$ cat config.mk
export PLATFORM = asap7
export DESIGN_NAME = spmv_fetch_sequencer
export DESIGN_NICKNAME = d
export VERILOG_FILES = /design/src/rtl/spmv_pkg.sv /design/src/rtl/preprocess_delay_line.sv /design/src/rtl/spmv_fetch_sequencer.sv
export SDC_FILE = /design/constraint.sdc
export NUM_CORES = 1
export LEC_CHECK = 0
export BUFFER_PORTS_ARGS = -buffer_cell BUFx2_ASAP7_75t_R
export CORE_MARGIN = 1
export CORE_UTILIZATION = 29
export CORNER = BC
export CTS_CLUSTER_SIZE = 14
export DETAILED_ROUTE_END_ITERATION = 7
export HOLD_SLACK_MARGIN = 15.0
export PLACE_DENSITY = 0.48
export SETUP_SLACK_MARGIN = 40.0
export SYNTH_ARGS = -nofsm -noshare
export SYNTH_HDL_FRONTEND = slang
export SYNTH_SLANG_ARGS = --single-unit
$ cat constraint.sdc
# times in ps, capacitances in fF
create_clock -name clk -period 740 [get_ports clk]
set_clock_uncertainty 20 [all_clocks]
set_input_delay 74 -clock clk [delete_from_list [all_inputs] [get_ports clk]]
set_output_delay 74 -clock clk [all_outputs]
set_load 0.5 [all_outputs]
$ cat src/rtl/spmv_pkg.sv
// Shared types and constants for the SpMV read-address sequencer.
//   state_t    : sequencer FSM states
//   DEF_*      : default widths used by the sequencer parameters
//   ADDR_IDLE  : address value presented whenever no sequence is active
package spmv_pkg;

   typedef enum logic [2:0] {
      ST_IDLE,
      ST_PRIME,
      ST_RUN,
      ST_DRAIN,
      ST_DONE
   } state_t;

   localparam int DEF_ADDR_WIDTH  = 32;
   localparam int DEF_COUNT_WIDTH = 32;
   localparam int DEF_PASS_WIDTH  = 8;

   localparam logic [DEF_ADDR_WIDTH-1:0] ADDR_IDLE = '1;

endpackage

$ cat src/rtl/preprocess_delay_line.sv
// Fixed-depth delay for the accepted-advance strobe.
//   clk     : rising-edge clock
//   reset   : asynchronous active-low clear
//   flush   : synchronous clear of every stage
//   strobe  : strobe entering the line
//   delayed : strobe exactly DEPTH cycles later
module preprocess_delay_line #(
   parameter int DEPTH = 1
) (
   input  logic clk,
   input  logic reset,
   input  logic flush,
   input  logic strobe,
   output logic delayed
);

   logic [DEPTH:1] vld_pipe;

   always_ff @(posedge clk or negedge reset) begin
      if (!reset) begin
         vld_pipe <= '0;
      end else if (flush) begin
         vld_pipe <= '0;
      end else begin
         vld_pipe[1] <= strobe;
         for (int i = 2; i <= DEPTH; i++) vld_pipe[i] <= vld_pipe[i-1];
      end
   end

   assign delayed = vld_pipe[DEPTH];

endmodule

$ cat src/rtl/spmv_fetch_sequencer.sv
// Read-address sequencer for the SpMV datapath. One address register drives
// the memA, col_nos and multiples read ports in lock-step; every accepted
// advance steps it and, PREPROCESS_DELAY cycles later, raises
// memories_preprocess. Supports multi-pass wrap, ready gating and abort.
//   clk, reset              : clock, async active-low reset
//   start, abort            : begin sequence (from IDLE) / flush to IDLE
//   base_address, total_reads, num_passes : config, sampled on accepted start
//   gate_on_ready, ready_in : optional all-channels-ready gating of advance
//   pre_preprocess          : advance request (honoured only in RUN)
//   *_read_address          : shared read address
//   memories_preprocess     : delayed accepted-advance strobe
//   busy, done, pass_index  : status
module spmv_fetch_sequencer
   import spmv_pkg::*;
#(
   parameter int ADDR_WIDTH       = DEF_ADDR_WIDTH,
   parameter int COUNT_WIDTH      = DEF_COUNT_WIDTH,
   parameter int PASS_WIDTH       = DEF_PASS_WIDTH,
   parameter int NO_OF_CHANNELS   = 4,
   parameter int PREPROCESS_DELAY = 1
) (
   input  logic                      clk,
   input  logic                      reset,
   input  logic                      start,
   input  logic                      abort,
   input  logic [ADDR_WIDTH-1:0]     base_address,
   input  logic [COUNT_WIDTH-1:0]    total_reads,
   input  logic [PASS_WIDTH-1:0]     num_passes,
   input  logic                      gate_on_ready,
   input  logic                      pre_preprocess,
   input  logic [NO_OF_CHANNELS-1:0] ready_in,
   output logic [ADDR_WIDTH-1:0]     memA_read_address,
   output logic [ADDR_WIDTH-1:0]     col_nos_read_address,
   output logic [ADDR_WIDTH-1:0]     multiples_read_address,
   output logic                      memories_preprocess,
   output logic                      busy,
   output logic                      done,
   output logic [PASS_WIDTH-1:0]     pass_index
);

   localparam logic [ADDR_WIDTH-1:0]  ADDR_ONES  = '1;
   localparam logic [COUNT_WIDTH-1:0] DRAIN_LAST = COUNT_WIDTH'(PREPROCESS_DELAY - 1);

   state_t                  state, state_nxt;
   logic [ADDR_WIDTH-1:0]   addr, base_q;
   logic [COUNT_WIDTH-1:0]  total_q, cnt, cnt_nxt;
   logic [PASS_WIDTH-1:0]   last_pass_q, pass_q, pass_nxt;
   logic                    wrap_q;   // pass finished; next advance restarts at base
   logic                    advance, pass_end, last_adv, drain_end;

   // Abort suppresses the advance so the strobe count never includes it.
   assign advance   = pre_preprocess & (state == ST_RUN) & ~abort &
                      (~gate_on_ready | (&ready_in));
   assign cnt_nxt   = (wrap_q ? '0 : cnt) + COUNT_WIDTH'(1);
   assign pass_nxt  = wrap_q ? pass_q + PASS_WIDTH'(1) : pass_q;
   assign pass_end  = (cnt_nxt == total_q);
   assign last_adv  = advance & pass_end & (pass_nxt == last_pass_q);
   // In DRAIN the advance counter is reused as the drain timer.
   assign drain_end = (cnt == DRAIN_LAST);

   always_ff @(posedge clk or negedge reset) begin
      if (!reset) state <= ST_IDLE;
      else        state <= state_nxt;
   end

   always_comb begin
      state_nxt = state;
      busy      = 1'b0;
      done      = 1'b0;
      if (abort) begin
         state_nxt = ST_IDLE;
      end else begin
         case (state)
            ST_IDLE:  if (start) state_nxt = (total_reads == '0) ? ST_DRAIN : ST_PRIME;
            ST_PRIME: state_nxt = ST_RUN;
            ST_RUN:   if (last_adv) state_nxt = ST_DRAIN;
            ST_DRAIN: if (drain_end) state_nxt = ST_DONE;
            ST_DONE:  state_nxt = ST_IDLE;
            default:  state_nxt = ST_IDLE;
         endcase
      end
      case (state)
         ST_PRIME, ST_RUN, ST_DRAIN: busy = 1'b1;
         ST_DONE:                    done = 1'b1;
         default:                    ;
      endcase
   end

   always_ff @(posedge clk or negedge reset) begin
      if (!reset) begin
         addr        <= ADDR_ONES;
         base_q      <= '0;
         total_q     <= '0;
         last_pass_q <= '0;
         cnt         <= '0;
         pass_q      <= '0;
         wrap_q      <= 1'b0;
      end else if (abort) begin
         addr   <= ADDR_ONES;
         cnt    <= '0;
         pass_q <= '0;
         wrap_q <= 1'b0;
      end else begin
         case (state)
            ST_IDLE: if (start) begin
               base_q      <= base_address;
               total_q     <= total_reads;
               last_pass_q <= (num_passes == '0) ? '0 : num_passes - PASS_WIDTH'(1);
               // One below base so the first advance lands on base.
               addr        <= base_address - ADDR_WIDTH'(1);
               cnt         <= '0;
               pass_q      <= '0;
               wrap_q      <= 1'b0;
            end
            ST_RUN: if (advance) begin
               addr   <= wrap_q ? base_q : addr + ADDR_WIDTH'(1);
               cnt    <= last_adv ? '0 : cnt_nxt;
               pass_q <= pass_nxt;
               wrap_q <= pass_end & ~last_adv;
            end
            ST_DRAIN: cnt <= cnt + COUNT_WIDTH'(1);
            ST_DONE: begin
               addr   <= ADDR_ONES;
               cnt    <= '0;
               pass_q <= '0;
            end
            default: ;
         endcase
      end
   end

   assign memA_read_address      = addr;
   assign col_nos_read_address   = addr;
   assign multiples_read_address = addr;
   assign pass_index             = pass_q;

   preprocess_delay_line #(.DEPTH(PREPROCESS_DELAY)) u_delay (
      .clk     (clk),
      .reset   (reset),
      .flush   (abort),
      .strobe  (advance),
      .delayed (memories_preprocess)
   );

endmodule
==> metrics.txt <==
minimum hold slack 17.6 ps; Initial Utilization between 20 and 30%; CTS H-tree depth 4; clock tree buffer depth 2; # IOs around 190; commonest cells in the netlist BUFx2 (150), DFFASRHQNx1 (149), AO21x1 (135), INVx1 (107), NOR2x1 (91); share of power burned in registers slightly below 30%; fin util ~34%; Max Fanout on Critical Path around 80; TritonCTS Sinks between 100 and 150; IO buf count 188; reg2reg start wrap_q$_DFFE_PN0P_; post-synthesis cell count 1305; RSZ-0062 raised after global routing false; PD cells 8910 mW/mm^2; first-pass GRT wire length 7330 microns; drt pass-1 iters 4; Critical Path AT about 520 ps; Mean Syn Cell Area about 0.13 sq um; DIE AREA 683 sq um; Worst-Margin Slew approximately 270 ps; vias in the first global route approximately 12000; leakage between 100 and 150 nW; YS warnings 1; combinational power share a little under half; Slew headroom between 15 and 20%; share of post-route cells with drive strength above 1 between 30% and 40%; internal power ~1.1 mW; drc violations 0; Hold EP base_q[12]$_DFFE_PN0P_; setup TNS 0 ps; pre-CTS setup slack 247 ps; chip height 26.1 microns; Die X ~26 microns; R2R cell count 11; Slew Limit Fails 0; largest net degree at the start of global routing 85; Yosys top cell area share between 30% and 40%; area delta synth->final 16.7%; Main synth FF type DFFASRHQNx1; dpl cells between 1500 and 2000; DR WL/cell 2.81 microns; Area contributors post-synth DFFASRHQNx1 (33%), XNOR2x2 (7.1%), AO21x1 (7.0%); Synth cell types 34; Area after DPL roughly 180 sq um; final-layout fill cell count around 2800; final instance area between 150 and 200 sq um; post-synthesis sequential area ratio approximately 33%; Post-Syn Area about 170 sq um; Tightest Hold Check Type in2reg; fin worst setup slack 249 ps; # rows slightly below 90; via-per-instance ratio 7.71; # setup viols final 0; Yosys top cell by area DFFASRHQNx1; Root Buffer BUFx8; Switching Fraction roughly 37%; P_sw around 0.65 mW; core area slightly below 600 sq um; total grt overflow 0; Detail Placement HPWL roughly 3600 microns; hold path startpoint base_address[12]; R2R Setup Slk about 250 ps; fin crit share about two thirds; WHS Path Cells 3; CTS clock-pin slew for the worst setup and hold paths between 10 and 15 ps; register bit total from synthesis between 100 and 150; Max Cap Violations 0; Worst Setup End Kind flop; WL final around 5000 microns; Min Clock Period, post-route about 490 ps; CTS Buf Count 17; status complete, no violations; gr usage total slightly below 9%; DRT iter0 DRCs 279; critical path class reg2reg; total number of vias between 10000 and 15000; f_max roughly 2.0 GHz; Required @ worst endpoint 772 ps; nets 1673; asr flop ratio synth 100%; Critical Path Start Type flop; Clock Latency Late Sink roughly 67 ps; clock share of power a little under a quarter; Post-Layout Cell Count approximately 1800; overall power roughly 1.8 mW; cell with the most instances after synthesis BUFx2; CTS tree done; Routed Antenna Nets 0; maximum vdd ir drop approximately 2200 uV; Placer Congestion ~0.59; count of final hold-check violations 0; reg2reg end cnt[9]$_DFFE_PN0P_; diodes inserted 0
cells in the final DEF (no fill, tap or decap), drive strengths merged, types with 33 or more instances in the layout:
cell type | synthesis | final
OR3 | 76 | 76
AO32 | 41 | 41
XNOR2 | 77 | 77
AO21 | 135 | 135
TIEHI | 1 | 149
AND3 | 33 | 33
AND2 | 46 | 46
NAND2 | 43 | 43
INV | 108 | 114
OA21 | 34 | 34
OR4 | 45 | 45
BUF | 152 | 295
OR2 | 42 | 42
DFFASRHQN | 149 | 149
NOR2 | 91 | 91
OAI21 | 43 | 43
layer usage:
metal  part of all wire, %  routed length [microns]  global-route usage (%)  vias to the layer above
M1                       -                        -                       -                     4967
M2                      39                     1960                    20.0                     7848
M3                      50                     2510                    18.1                      773
M4                     7.7                      386                    2.51                      149
M5                     3.1                      157                    2.51                        2
M6                   0.020                        1                       0                        0
M7                       0                        0                       0                        -
critical path, cell delays in order (launching register included):
cell and delay [ps]:
DFFASRHQNx1 47, BUFx6f 31, AND5x1 56, AND5x1 38
XNOR2x2 32, AO21x1 15, AO22x1 20, OR5x1 34
OAI21x1 51, OAI22x1 17, AO21x1 18, OA211x2 27
how the worst max path moves through the flow:
stage	slack, ps	start	cells after the start	end
2_1_floorplan	296	base_address[3]	11	col_nos_read_address[31]$_DFFE_PN1P_
3_3_place_gp	254	abort	13	cnt[9]$_DFFE_PN0P_
3_5_place_dp	247	abort	13	cnt[9]$_DFFE_PN0P_
4_1_cts	258	wrap_q$_DFFE_PN0P_	11	cnt[9]$_DFFE_PN0P_
5_1_grt	234	wrap_q$_DFFE_PN0P_	11	cnt[9]$_DFFE_PN0P_
6_report	249	wrap_q$_DFFE_PN0P_	11	cnt[9]$_DFFE_PN0P_
kinds of logic after synthesis:
| group | count (synthesis) | share of synthesized area (%) |
|---|---|---|
| flops | 149 | 33.4 |
| xor+xnor | 108 | 10.3 |
| other cells | 1 | 0.0259 |
| simple gates | 444 | 24.8 |
| buf+inv | 260 | 9.38 |
| compound gates | 343 | 22.1 |
cell type report:
type	count	area (sq um)	share of cell area [%]
repair buffers	271	20.0	10.1
flip-flops and latches	149	56.5	28.7
tie cells	149	6.52	3.31
inverters	108	4.74	2.40
multi-input cells	895	96.7	49.0
clock buffers	24	6.65	3.37
well taps	178	5.19	2.63
clock inverters	7	0.904	0.459
power by group through the flow:
stage	Sequential, mW	Clock [mW]	Combinational (mW)
2_1_floorplan	0.492	0	0.714
3_3_place_gp	0.522	0	0.820
3_5_place_dp	0.522	0	0.819
4_1_cts	0.517	0.417	0.831
5_1_grt	0.524	0.430	0.868
6_report	0.516	0.412	0.828
flip-flops by register name (all words and copies together), names as in the netlist:
| name | flops |
|---|---|
| cnt | 32 |
| wrap_q | 1 |
| col_nos_read_address | 32 |
| base_q | 32 |
| state | 3 |
| last_pass_q | 8 |
| u_delay.delayed | 1 |
| pass_index | 8 |
| total_q | 32 |
repair_timing:
action                                 4_1_cts  5_1_grt
endpoints found under the hold margin       72       10
hold buffers                                67       10
setup buffers                                0        0
resized for setup                            0        0
Power figures use the tool's default switching activity.
